### config.mk
export PLATFORM = ihp-sg13g2
export DESIGN_NAME = comparator_arbiter_flat
export DESIGN_NICKNAME = d
export VERILOG_FILES = /design/src/rtl/comparator_arbiter_if.sv /design/src/rtl/comparator_arbiter.sv /design/src/flat_wrapper.sv
export SDC_FILE = /design/constraint.sdc
export NUM_CORES = 1
export LEC_CHECK = 0
export BUFFER_PORTS_ARGS = -buffer_cell sg13g2_buf_2
export CORE_MARGIN = 20
export CORE_UTILIZATION = 51
export CTS_CLUSTER_SIZE = 5
export DETAILED_ROUTE_END_ITERATION = 16
export GPL_ROUTABILITY_DRIVEN = 1
export GPL_TIMING_DRIVEN = 0
export PLACE_DENSITY = 0.92
export SYNTH_ARGS = -nofsm -noshare
export SYNTH_HDL_FRONTEND = slang
export SYNTH_SLANG_ARGS = --single-unit
### constraint.sdc
create_clock -name clk -period 1.3 [get_ports clk]
set_clock_uncertainty 0.05 [all_clocks]
set_input_delay 0.13 -clock clk [delete_from_list [all_inputs] [get_ports clk]]
set_output_delay 0.13 -clock clk [all_outputs]
set_load 0.03 [all_outputs]
### src/rtl/comparator_arbiter_if.sv
// ---------------------------------------------------------------------------
// comparator_arbiter_if
// Purpose : groups the request and response signals of comparator_arbiter.
// Signals :
//   req_valid[3:0]        per-requester request valid
//   req_a / req_b         packed operands, requester i at [i*DATA_W +: DATA_W]
//   req_ready[3:0]        one-hot grant/accept strobe
//   rsp_valid/rsp_ready   response handshake
//   rsp_id                owner of the current response
//   rsp_gt/rsp_lt/rsp_eq  unsigned compare result, one-hot
//   busy                  block is not idle
//   cmp_count             completed response handshakes (wraps)
// Modports: master = requester/consumer side, slave = arbiter side.
// ---------------------------------------------------------------------------
interface comparator_arbiter_if #(
  parameter int DATA_W = 8
);
  logic [3:0]          req_valid;
  logic [4*DATA_W-1:0] req_a;
  logic [4*DATA_W-1:0] req_b;
  logic [3:0]          req_ready;
  logic                rsp_valid;
  logic                rsp_ready;
  logic [1:0]          rsp_id;
  logic                rsp_gt;
  logic                rsp_lt;
  logic                rsp_eq;
  logic                busy;
  logic [15:0]         cmp_count;

  modport master (
    output req_valid, req_a, req_b, rsp_ready,
    input  req_ready, rsp_valid, rsp_id, rsp_gt, rsp_lt, rsp_eq, busy, cmp_count
  );

  modport slave (
    input  req_valid, req_a, req_b, rsp_ready,
    output req_ready, rsp_valid, rsp_id, rsp_gt, rsp_lt, rsp_eq, busy, cmp_count
  );
endinterface

### src/rtl/comparator_arbiter.sv
// ---------------------------------------------------------------------------
// comparator_arbiter
// Purpose : shares one unsigned DATA_W comparator among four requesters using
//           round-robin arbitration and a three-state sequencer.
// Ports   :
//   clk    single clock, rising edge
//   rst_n  asynchronous active-low reset
//   bus    comparator_arbiter_if.slave (request/response handshakes, status)
//
// state  | meaning
// -------+-----------------------------------------------------------------
// IDLE   | waiting for a request; grants one in the same cycle it is seen
// CMP    | captured operands are compared, result registered
// RESP   | result presented until rsp_ready accepts it
// ---------------------------------------------------------------------------
module comparator_arbiter #(
  parameter int DATA_W = 8
) (
  input  logic                 clk,
  input  logic                 rst_n,
  comparator_arbiter_if.slave  bus
);

  typedef enum logic [1:0] {
    S_IDLE = 2'd0,
    S_CMP  = 2'd1,
    S_RESP = 2'd2
  } state_t;

  state_t              r_state;
  state_t              w_state_nxt;

  logic [1:0]          r_rr_ptr;
  logic [DATA_W-1:0]   r_a;
  logic [DATA_W-1:0]   r_b;
  logic [1:0]          r_id;
  logic                r_gt;
  logic                r_lt;
  logic                r_eq;
  logic [15:0]         r_cmp_count;

  logic                w_grant_any;
  logic [1:0]          w_grant_id;
  logic [1:0]          w_scan;
  logic                w_grant;
  logic                w_rsp_hs;
  logic [3:0]          w_req_ready;

  // Round-robin search: first set valid bit at or after r_rr_ptr, modulo 4.
  always_comb begin
    w_grant_any = 1'b0;
    w_grant_id  = 2'd0;
    w_scan      = 2'd0;
    for (int k = 0; k < 4; k++) begin
      w_scan = r_rr_ptr + 2'(k);
      if (!w_grant_any && bus.req_valid[w_scan]) begin
        w_grant_any = 1'b1;
        w_grant_id  = w_scan;
      end
    end
  end

  assign w_grant  = (r_state == S_IDLE) && w_grant_any;
  assign w_rsp_hs = (r_state == S_RESP) && bus.rsp_ready;

  // Gated by rst_n so the strobe drops immediately while reset is held,
  // even if requesters keep their valids asserted.
  always_comb begin
    w_req_ready = 4'b0000;
    if (rst_n && w_grant) begin
      w_req_ready = 4'b0001 << w_grant_id;
    end
  end

  always_comb begin
    w_state_nxt = r_state;
    case (r_state)
      S_IDLE: begin
        if (w_grant_any) begin
          w_state_nxt = S_CMP;
        end
      end
      S_CMP: begin
        w_state_nxt = S_RESP;
      end
      S_RESP: begin
        if (bus.rsp_ready) begin
          w_state_nxt = S_IDLE;
        end
      end
      default: begin
        w_state_nxt = S_IDLE;
      end
    endcase
  end

  always_ff @(posedge clk or negedge rst_n) begin
    if (!rst_n) begin
      r_state <= S_IDLE;
    end else begin
      r_state <= w_state_nxt;
    end
  end

  always_ff @(posedge clk or negedge rst_n) begin
    if (!rst_n) begin
      r_rr_ptr <= 2'd0;
      r_a      <= '0;
      r_b      <= '0;
      r_id     <= 2'd0;
    end else if (w_grant) begin
      r_rr_ptr <= w_grant_id + 2'd1;
      r_a      <= bus.req_a[w_grant_id*DATA_W +: DATA_W];
      r_b      <= bus.req_b[w_grant_id*DATA_W +: DATA_W];
      r_id     <= w_grant_id;
    end
  end

  // Result flags only change in CMP, so they stay stable through RESP
  // regardless of how long the consumer stalls.
  always_ff @(posedge clk or negedge rst_n) begin
    if (!rst_n) begin
      r_gt <= 1'b0;
      r_lt <= 1'b0;
      r_eq <= 1'b0;
    end else if (r_state == S_CMP) begin
      r_gt <= (r_a > r_b);
      r_lt <= (r_a < r_b);
      r_eq <= (r_a == r_b);
    end
  end

  always_ff @(posedge clk or negedge rst_n) begin
    if (!rst_n) begin
      r_cmp_count <= 16'd0;
    end else if (w_rsp_hs) begin
      r_cmp_count <= r_cmp_count + 16'd1;
    end
  end

  assign bus.req_ready = w_req_ready;
  assign bus.rsp_valid = (r_state == S_RESP);
  assign bus.rsp_id    = r_id;
  assign bus.rsp_gt    = r_gt;
  assign bus.rsp_lt    = r_lt;
  assign bus.rsp_eq    = r_eq;
  assign bus.busy      = (r_state != S_IDLE);
  assign bus.cmp_count = r_cmp_count;

endmodule

### src/flat_wrapper.sv
// flat-port wrapper written by rule: the top's interface ports become plain ports
module comparator_arbiter_flat 
#(
  parameter int DATA_W = 8
)
  (clk, rst_n, bus_req_valid, bus_req_a, bus_req_b, bus_rsp_ready, bus_req_ready, bus_rsp_valid, bus_rsp_id, bus_rsp_gt, bus_rsp_lt, bus_rsp_eq, bus_busy, bus_cmp_count);
  comparator_arbiter_if #(.DATA_W(DATA_W)) bus_i ();
  input  logic clk;
  input  logic rst_n;
  input wire logic [$bits(bus_i.req_valid)-1:0] bus_req_valid;
  input wire logic [$bits(bus_i.req_a)-1:0] bus_req_a;
  input wire logic [$bits(bus_i.req_b)-1:0] bus_req_b;
  input wire logic [$bits(bus_i.rsp_ready)-1:0] bus_rsp_ready;
  output wire logic [$bits(bus_i.req_ready)-1:0] bus_req_ready;
  output wire logic [$bits(bus_i.rsp_valid)-1:0] bus_rsp_valid;
  output wire logic [$bits(bus_i.rsp_id)-1:0] bus_rsp_id;
  output wire logic [$bits(bus_i.rsp_gt)-1:0] bus_rsp_gt;
  output wire logic [$bits(bus_i.rsp_lt)-1:0] bus_rsp_lt;
  output wire logic [$bits(bus_i.rsp_eq)-1:0] bus_rsp_eq;
  output wire logic [$bits(bus_i.busy)-1:0] bus_busy;
  output wire logic [$bits(bus_i.cmp_count)-1:0] bus_cmp_count;
  assign bus_i.req_valid = bus_req_valid;
  assign bus_i.req_a = bus_req_a;
  assign bus_i.req_b = bus_req_b;
  assign bus_i.rsp_ready = bus_rsp_ready;
  assign bus_req_ready = bus_i.req_ready;
  assign bus_rsp_valid = bus_i.rsp_valid;
  assign bus_rsp_id = bus_i.rsp_id;
  assign bus_rsp_gt = bus_i.rsp_gt;
  assign bus_rsp_lt = bus_i.rsp_lt;
  assign bus_rsp_eq = bus_i.rsp_eq;
  assign bus_busy = bus_i.busy;
  assign bus_cmp_count = bus_i.cmp_count;
  comparator_arbiter #(.DATA_W(DATA_W)) u_core (.clk(clk), .rst_n(rst_n), .bus(bus_i));
endmodule
# == Yosys cells after proc, flatten, opt, wreduce, memory -nomap -nowiden ==
# Index checks and enable logic that the tools add are counted.
# totals
out_inout_bits,27
word_cells,60
ff_bits,41
inputBits,71
# op_classes
n_shift,3
n_mux,20
order_cmp,6
n_reduce_logical,12
eq_ne,5
add_sub_neg,5
# op_table
op,n
32-bit by 6-bit variable part select with 8-bit output,2
16-bit by 1-bit adder with 16-bit output (second input constant),1
2-bit by 3-bit less-than comparator with 1-bit output (second input constant),4
2-bit two-way mux,6
1-bit binary-select mux with 2-bit select,4
8-bit equality test,1
8-bit greater-than comparator,1
8-bit less-than comparator,1
1-bit two-way mux,8
1-bit logical AND,6
2-bit case mux with 3 select lines,1
2-bit by 1-bit adder with 2-bit output (second input constant),2
2-bit adder (second input constant),2
4-bit two-way mux,1
1-bit by 2-bit left shift with 4-bit output (first input constant),1
1-bit logical NOT,3
2-bit by 1-bit equality test with 1-bit output (second input constant),1
2-bit equality test (second input constant),1
2-bit logical NOT,1
2-bit by 1-bit inequality test with 1-bit output (second input constant),1
2-bit inequality test (second input constant),1
2-bit AND reduction,1
2-bit nonzero test,1

# == Depth between registers and ports, before layout ==
# Gate-level depths: netlist (run 1).
# depth
depth_word,15
mapped_depth,8
mapped_depth_nobuf,6

# == Least setup slack after synthesis (run 1) ==
# OpenSTA, ideal clock, no wires.
# synth_path
path_kind,register to output
startpoint,register u_core.r_state[1]
endpoint,output bus_req_ready[0]
stages_incl_launch_ff,8
required_time_ns,1.120
path_buffers,2
arrival_ns,1.216
slack_ns,-0.096
path_cell_list,dfrbpq_1 > or2_1 > or2_1 > buf_2 > inv_1 > buf_1 > nand2_1 > nor3_1
# synth_via
elab_chain_len,4
# synth_rtl
element,line,text
"start, declared",comparator_arbiter.sv:30,state_t r_state;
"start signal, assigned",comparator_arbiter.sv:101,r_state <= w_state_nxt;
2-bit logical NOT,comparator_arbiter.sv:63,assign w_grant = (r_state == S_IDLE) && w_grant_any;
1-bit logical AND,comparator_arbiter.sv:63,
1-bit logical AND,comparator_arbiter.sv:70,if (rst_n && w_grant) begin
4-bit two-way mux,comparator_arbiter.sv:70,
"end, declared",flat_wrapper.sv:14,output wire logic [$bits(bus_i.req_ready)-1:0] bus_req_ready;
# No other way between the ends.

# == Final worst setup path (run 1) ==
# layout_path
startpoint,register u_core.r_rr_ptr[1]
endpoint,output bus_req_ready[1]
# layout_via
elab_chain_len,15
word_cells_on_any_way,29
classes_between,add/sub (3); shift (1); mux (17); reduce/logical (8)
# layout_rtl
element,line,text
"start, declared",comparator_arbiter.sv:33,logic [1:0] r_rr_ptr;
"start signal, assigned",comparator_arbiter.sv:112,r_rr_ptr <= w_grant_id + 2'd1;
"parallel branches: the longest is 14 deep, another holds 2-bit by 1-bit adder with 2-bit output",n/a,
4-bit two-way mux *,comparator_arbiter.sv:70,
# Mark *: on every way between the ends. The select of a mux whose other input is x is not followed.

==> impl_metrics.ini, run 1 <==
[timing]
finalCriticalPeriod_ns = 1.51
rsz0062_at_grt = yes
drv_slew = 0
max_slew_margin = 0.901
setup_ws_ns = -0.206
drv_fanout = 0
min_period_over_period = 1.16
setup_viol = 20
fmax_mhz = 664
worst_pin_slew_ns = 0.248
finalHoldViolations = 0

[route]
wl_mm = 13.4
drcViolationCount = 0
wl_metal2_mm = 6.62
drt_pass1_iterations = 5
wl_per_cell_um = 31.3
routed-wl-metal4_mm = 1.32
drt.antenna.violating_nets = 0
via_per_inst = 6.65
num_vias = 2854
drt_iter0_markers = 312
wl_metal3_mm = 5.50

[synthesis]
ys_types = 25
synth_top_area_frac = 0.464
syn_nets = 342
ys_seq_area_frac = 0.464
syn-mean-instance-area_um2 = 16.0
synth_top_area_cell = dfrbpq_1
syn-cell-area_um2 = 4330
synth_area_leaders = dfrbpq_1 46%, a22oi_1 8.3%, and2_1 8.0%
synthTopCellsByCount = 41 x dfrbpq_1, 38 x and2_1, 33 x a22oi_1
synth-seq-cells = 41
yosysWarnings = 1
synth_ff_type = dfrbpq_1
synthCells = 271
synth.most_common_cell = dfrbpq_1

[layout]
drive_gt1_frac = 0.359
fillers = 311
syn2layout_area_growth_pct = 42.1
nets = 495
n_antenna_cell = 0
utilization = 0.772

[worst_hold_path]
worstHoldPathType = in2reg
hp-start = bus_rsp_ready

[setup_path]
critPathLaunchType = flop
crit_fanout = 6
crit_type = reg2out
cp.arrival_ns = 1.33
crit_required_ns = 1.12
cp-end-kind = primary output
timing.rr.start = u_core.r_rr_ptr[0]$_DFFE_PN0P_
crit_start = u_core.r_rr_ptr[1]$_DFFE_PN0P_

[clocking]
cts.sinks = 41
cts_buffers = 9
cts_tree = built
htree_levels = 3
clock_latency_ns = 0.23
path_clk_slew_ns = 0.04
root_buffer = buf_4
cts_buffer_depth = 2

[die]
dieArea_um2 = 17500
io_pins = 98
tapCellCount = 0
initial_core_util = 0.543
die_x_um = 132
row_count = 23
die_h_um = 132
core_area_um2 = 7970

[power_and_ir_drop]
power_mw = 5.82
p_leak_nw = 171
p_per_area_nw_per_um2 = 946
peakVddDrop_v = 0.0199

[grt]
grt_pass1_wl_mm = 18.6
grt_start_max_net_pins = 9
grt_overflow = 0
metal2_usage = 0.251
grtUsageTotal = 0.0973
use_metal4 = 0.00296
grt_pass1_vias = 2694
grt_antenna_before_repair = 0
grtUsagemetal3 = 0.148
top_usage_layer = Metal2

[run]
max_cap_violations = 0

[placement]
place_congestion = 0.592
dp.final_hpwl_mm = 8.73
io_buffer_count = 97

[outcome]
failed_checks = negative setup slack
status = complete, but fails checks
==> worst paths after layout <==
check / to / slack [ns] / depth (start not counted)
worst min register to register: u_core.bus.cmp_count[12]$_DFFE_PN0P_ / 0.24 / 1
min in group asynchronous: u_core.bus.rsp_lt$_DFFE_PN0P_ / 0.04 / 1
worst min-delay path: u_core.r_state[1]$_DFFE_PN0P_ / 0.03 / 2
worst max-delay path: bus_req_ready[1] / -0.21 / 8
max in group asynchronous: u_core.r_b[5]$_DFFE_PN0P_ / 0.58 / 3
worst max register to register: u_core.r_b[1]$_DFFE_PN0P_ / -0.15 / 7
==> layout make-up <==
class | count | area (um2) | share of cell area
multi-input combinational | 204 | 2190 | 0.356
timing repair buffer | 146 | 1530 | 0.249
clock buffer | 9 | 131 | 0.0212
inverter | 9 | 49.0 | 0.00796
buffer | 13 | 189 | 0.0307
sequential | 41 | 2020 | 0.329
clock inverter | 7 | 38.1 | 0.00619
==> routing by layer <==
metal / up-vias / part of all wire
Metal5: - / 0
Metal4: 0 / 0.098
Metal3: 193 / 0.41
Metal2: 1349 / 0.49
Metal1: 1312 / -
==> cell usage in the layout (no fill, tap or decap), types with 5 or more instances in the layout <==
cell type / count
buf_1: 35
o21ai_1: 6
a221oi_1: 18
buf_8: 15
inv_1: 16
xor2_1: 8
a22oi_1: 33
xnor2_1: 15
nand2b_1: 7
nor2b_1: 5
nor2_1: 21
buf_2: 103
dfrbpq_1: 34
dfrbpq_2: 7
nor3_1: 5
buf_4: 12
nand2_1: 12
and2_1: 37
==> sequential cells by signal, summed over array words and instances (netlist names) <==
name                  count
u_core.bus.rsp_eq         1
u_core.r_b                8
u_core.bus.rsp_id         2
u_core.r_state            2
u_core.r_rr_ptr           2
u_core.bus.rsp_gt         1
u_core.bus.cmp_count     16
u_core.bus.rsp_lt         1
u_core.r_a                8
==> timing repair <==
action | in CTS | in global routing
pin swaps | 39 | 19
hold buffers | 0 | 0
endpoints found under the hold margin | 0 | 0
setup endpoints to repair | 25 | 22
setup buffers | 24 | 7
resized for setup | 54 | 13
==> worst max-delay path, stage by stage (launching register included) <==
cell and delay [ns]:
dfrbpq_2 0.21, nor2b_1 0.08, o21ai_1 0.09, buf_2 0.11
nand3b_1 0.17, buf_8 0.13, buf_16 0.07, nor3_2 0.11
buf_8 0.12
==> cells by family after synthesis <==
logic type                count (synthesis)  synth area share
xor gates and xnor gates                 23            0.0771
buffers and inverters                    26            0.0423
and+or+nand+nor                         115             0.239
DFF                                      41             0.464
AOI/OAI and AO/OA                        66             0.178
==> power by group <==
| part | internal, mW | switching, mW |
|---|---|---|
| logic | 1.30 | 1.35 |
| clock network | 0.271 | 0.300 |
| registers | 2.33 | 0.262 |
==> stage by stage <==
| step | area [um2] | setup WS, ns | cells | setup TNS (ns) | hold slack, ns |
|---|---|---|---|---|---|
| finish | 6150 | -0.206 | 429 | -2.34 | 0.0282 |
| CTS | 6090 | -0.146 | 425 | -1.27 | 0.0191 |
| detailed placement | 5370 | -0.303 | 389 | -5.41 | 0.227 |
| global placement | 5220 | -0.0880 | 368 | -1.35 | 0.218 |
| floorplan | 4340 | -0.0963 | 271 | -0.411 | 0.162 |
| global route | 6150 | -0.306 | 429 | -4.10 | 0.00851 |
No activity file was read; power rests on OpenSTA's default activity.
==> inputs of run 2 (changes only) <==
ABC_AREA = 1   (was default)
CORE_UTILIZATION = 53   (was 51)
MAX_ROUTING_LAYER = Metal4   (was default)
==> impl_metrics.ini, run 2 <==
[outcome]
status = complete, but fails checks
failed_checks = negative setup slack

[die]
row_count = 24
die_h_um = 137
die_x_um = 137
core_area_um2 = 8750
io_pins = 98
tapCellCount = 0
initial_core_util = 0.568
dieArea_um2 = 18700

[synthesis]
synth_top_area_cell = dfrbpq_1
ys_seq_area_frac = 0.404
synthCells = 373
syn-mean-instance-area_um2 = 13.3
synth_ff_type = dfrbpq_1
yosysWarnings = 1
synth-seq-cells = 41
syn-cell-area_um2 = 4970
syn_nets = 444
synthTopCellsByCount = 58 x nand2_1, 54 x nand3_1, 50 x nor2_1
synth_top_area_frac = 0.404
ys_types = 29
synth_area_leaders = dfrbpq_1 40%, nand3_1 9.9%, nand2_1 8.5%
synth.most_common_cell = nand2_1

[clocking]
root_buffer = buf_4
cts_buffers = 9
htree_levels = 3
path_clk_slew_ns = 0.05
cts_tree = built
cts.sinks = 41
cts_buffer_depth = 2
hold_buffers = 0
clock_latency_ns = 0.24

[worst_hold_path]
worstHoldPathType = in2reg

[timing]
fmax_mhz = 531
finalHoldViolations = 0
max_slew_margin = 0.897
worst_pin_slew_ns = 0.259
drv_fanout = 0
rsz0062_at_grt = yes
finalCriticalPeriod_ns = 1.88
setup_ws_ns = -0.583
drv_slew = 0
setup_viol = 30
min_period_over_period = 1.45

[setup_path]
cp.arrival_ns = 1.70
crit_slowest_cell = dfrbpq_2
timing.critical_path.slowest_cell_delay_ns = 0.21
cp-end-kind = primary output
crit_chain = buf_16 -> nand2_1 -> nand2_2 -> nor2_2 -> buf_1 -> nor2_2 -> inv_2 -> nand2_2 -> nand2_2 -> buf_8 -> buf_16 -> buf_16 -> buf_16 -> nor4_2 -> buf_2
crit_required_ns = 1.12
reg2reg_slack_ns = -0.52
crit_fanout = 8
crit_type = reg2out
critPathLaunchType = flop
crit_top_cell = buf_16

[layout]
layout_commonest_cell = buf_2
fillers = 280
syn2layout_area_growth_pct = 49.5
drive_gt1_frac = 0.432
utilization = 0.849
finalInstanceArea_um2 = 7430
n_antenna_cell = 0
nets = 626
layout.cells.most_common_list = 102 x buf_2, 54 x nand3_1, 52 x buf_1, 40 x inv_1, 40 x nand2_1
largest_reg_flops = 16

[grt]
grt_pass1_vias = 3426
grt_start_max_net_pins = 9
grt_antenna_before_repair = 0
grt_pass1_wl_mm = 23.6
grtUsageTotal = 0.155
grt_overflow = 0

[route]
num_vias = 3611
drt_iter0_markers = 356
drt_pass1_iterations = 5
drt.antenna.violating_nets = 0
wl_mm = 17.4
wl_per_cell_um = 31.0
drcViolationCount = 0
via_per_inst = 6.45

[placement]
place_area_um2 = 6080
dp.final_hpwl_mm = 9.99
place_congestion = 0.744
io_buffer_count = 97

[run]
max_cap_violations = 0
## run 2: path summary, 6_finish.rpt
kind | from | to | cells past startpoint
worst max-delay path | u_core.r_rr_ptr[0]$_DFFE_PN0P_ | bus_req_ready[1] | 15
worst min-delay path | bus_rsp_ready | u_core.r_state[1]$_DFFE_PN0P_ | 2
worst max register to register | u_core.r_rr_ptr[0]$_DFFE_PN0P_ | u_core.r_b[3]$_DFFE_PN0P_ | 17
worst min register to register | u_core.bus.rsp_eq$_DFFE_PN0P_ | u_core.bus.rsp_eq$_DFFE_PN0P_ | 2
max in group asynchronous | rst_n | u_core.bus.cmp_count[2]$_DFFE_PN0P_ | 3
min in group asynchronous | rst_n | u_core.r_a[5]$_DFFE_PN0P_ | 2
## run 2: timing repair
item | 4_1_cts | 5_1_grt
pin swaps | 27 | 25
setup endpoints to repair | 29 | 33
gates resized for setup | 90 | 46
setup buffers | 47 | 21
endpoints found under the hold margin | 0 | 0
## run 2: cell type report
type,count,area [um2],area share
multi-input combinational,280,2770,0.373
sequential,41,2020,0.272
timing repair buffer,174,2010,0.271
inverter,38,230,0.0310
buffer,11,227,0.0305
clock buffer,9,131,0.0176
clock inverter,7,38.1,0.00513
## run 2: layer usage
layer	track usage	up-vias	routed length (um)
Metal5	-	-	0
Metal4	0.0229	0	2670
Metal3	0.150	339	6580
Metal2	0.294	1670	8110
Metal1	-	1602	-
## run 2: cells by family (layout without fill, tap and decap cells)
group,count (synthesis),after routing,synth area share
AND/OR/NAND/NOR,234,234,0.400
flip-flops,41,41,0.404
AO/OA/AOI/OAI,34,34,0.0704
buffers and inverters,52,239,0.0901
XOR/XNOR,12,12,0.0350
## run 2: worst max-delay path, delay by kind of cell, from the launching register on
kind / cells / cell delay [ns]
buffers and inverters: 8 / 0.67
DFF: 1 / 0.21
and+or+nand+nor: 7 / 0.57
## run 2: metrics by stage
| step | TNS (ns) | std cells | hold WS (ns) | setup WS (ns) |
|---|---|---|---|---|
| floorplan | -0.468 | 373 | 0.161 | -0.107 |
| global placement | -2.89 | 470 | 0.223 | -0.225 |
| detailed placement | -17.97 | 490 | 0.231 | -0.880 |
| CTS | -8.34 | 546 | 0.0183 | -0.481 |
| global route | -13.88 | 560 | 0.0320 | -0.706 |
| finish | -11.08 | 560 | 0.0336 | -0.583 |
Power of run 2 is left out: the tool's default activity adds up to more than one toggle a clock period on the data nets, which glitch-free logic cannot reach.
==> inputs of run 3 (changes only) <==
CORE_ASPECT_RATIO = 0.9   (was default)
==> impl_metrics.ini, run 3 (same netlist as run 2, synthesis figures left out) <==
[outcome]
status = complete, but fails checks
failed_checks = negative setup slack

[grt]
grt_antenna_before_repair = 0
grtUsageTotal = 0.148
grt_pass1_vias = 3309
grt_pass1_wl_mm = 22.5
grt_start_max_net_pins = 9
grt_overflow = 0

[placement]
dp.final_hpwl_mm = 9.70
io_buffer_count = 97
place_congestion = 0.742
place_area_um2 = 6080

[die]
die_h_um = 132
io_pins = 98
die_x_um = 142
core_area_um2 = 8850
tapCellCount = 0
dieArea_um2 = 18700
row_count = 23
initial_core_util = 0.562

[layout]
layout.cells.most_common_list = 101 x buf_2, 69 x buf_1, 54 x nand3_1, 43 x nand2_1, 40 x inv_1
drive_gt1_frac = 0.392
n_antenna_cell = 0
syn2layout_area_growth_pct = 49.8
nets = 640
fillers = 267
finalInstanceArea_um2 = 7450
layout_commonest_cell = buf_2
largest_reg_flops = 16

[timing]
setup_tns_ns = -13.43
setup_viol = 29
finalCriticalPeriod_ns = 1.95
drv_slew = 0
fmax_mhz = 512
setup_ws_ns = -0.653
rsz0062_at_grt = yes
worst_pin_slew_ns = 0.265
finalHoldViolations = 0
min_period_over_period = 1.50
drv_fanout = 0
max_slew_margin = 0.894

[setup_path]
crit_type = reg2out
cp.arrival_ns = 1.77
critPathLaunchType = flop
crit_fanout = 8
crit_required_ns = 1.12
cp-end-kind = primary output

[clocking]
clock_latency_ns = 0.23
cts_buffer_depth = 2
cts_buffers = 9
root_buffer = buf_4
cts_tree = built
path_clk_slew_ns = 0.05
cts.sinks = 41
htree_levels = 3
hold_buffers = 0

[route]
num_vias = 3679
drt.antenna.violating_nets = 0
wl_mm = 17.8
drcViolationCount = 0
drt_pass1_iterations = 4
wl_metal3_mm = 6.83
wl_per_cell_um = 30.9
drt_iter0_markers = 352
wl_metal2_mm = 8.50
via_per_inst = 6.41
routed-wl-metal4_mm = 2.43

[run]
max_cap_violations = 0

[worst_hold_path]
worstHoldPathType = in2reg
[run 3: cell types whose count changed in the layout (fill, tap and decap cells not counted), sizes merged]
cell,delta
buf,+14
[run 3: what timing repair did]
action                     4_1_cts  5_1_grt
setup buffers                   48       33
setup endpoints to repair       31       29
pin swaps                       25       30
gates resized for setup         66       50
hold endpoints to repair         0        0
[run 3: layout make-up]
type | count | area (um2) | area share
Buffer | 10 | 212 | 0.0285
Clock buffer | 9 | 131 | 0.0175
Clock inverter | 7 | 38.1 | 0.00512
Inverter | 38 | 254 | 0.0341
Multi-Input combinational cell | 280 | 2710 | 0.364
Sequential cell | 41 | 2020 | 0.271
Timing Repair Buffer | 189 | 2080 | 0.279
[run 3: worst paths after layout]
kind | start | endpoint | slack, ns | depth (start not counted)
hold reg to reg | u_core.bus.cmp_count[15]$_DFFE_PN0P_ | u_core.bus.cmp_count[15]$_DFFE_PN0P_ | 0.24 | 1
max in group asynchronous | rst_n | u_core.bus.rsp_id[0]$_DFFE_PN0P_ | 0.60 | 3
hold / removal | bus_rsp_ready | u_core.r_state[1]$_DFFE_PN0P_ | 0.07 | 2
min in group asynchronous | rst_n | u_core.r_a[4]$_DFFE_PN0P_ | 0.27 | 2
setup / recovery | u_core.r_rr_ptr[0]$_DFFE_PN0P_ | bus_req_ready[0] | -0.65 | 15
setup reg to reg | u_core.r_rr_ptr[0]$_DFFE_PN0P_ | u_core.r_b[0]$_DFFE_PN0P_ | -0.65 | 18
[run 3: per-stage QoR]
step                      cells   util  hold WS, ns  setup slack [ns]
after floorplan             373      -        0.161            -0.107
after global placement      470  0.671        0.223            -0.226
after detailed placement    490  0.687        0.231            -0.810
after CTS                   549  0.790       0.0190            -0.468
after global routing        574  0.842       0.0468            -0.758
final                       574  0.842       0.0726            -0.653
[run 3: per-layer routing]
layer	global-route usage	share of wire
Metal2	0.283	0.48
Metal4	0.00689	0.14
Metal5	-	0
Metal3	0.153	0.38
[run 3: critical path, stage by stage, from the launching register on]
cell and delay (ns):
dfrbpq_2 0.21, buf_16 0.09, xnor2_1 0.17, nand2_2 0.11, inv_1 0.09, nor2_2 0.05
nand2_2 0.03, buf_1 0.07, nand3_1 0.09, nand2_2 0.09, buf_8 0.09, buf_16 0.07
buf_8 0.07, nand2_2 0.07, nor3_2 0.12, buf_8 0.11
Power of run 3 is left out for the same reason.
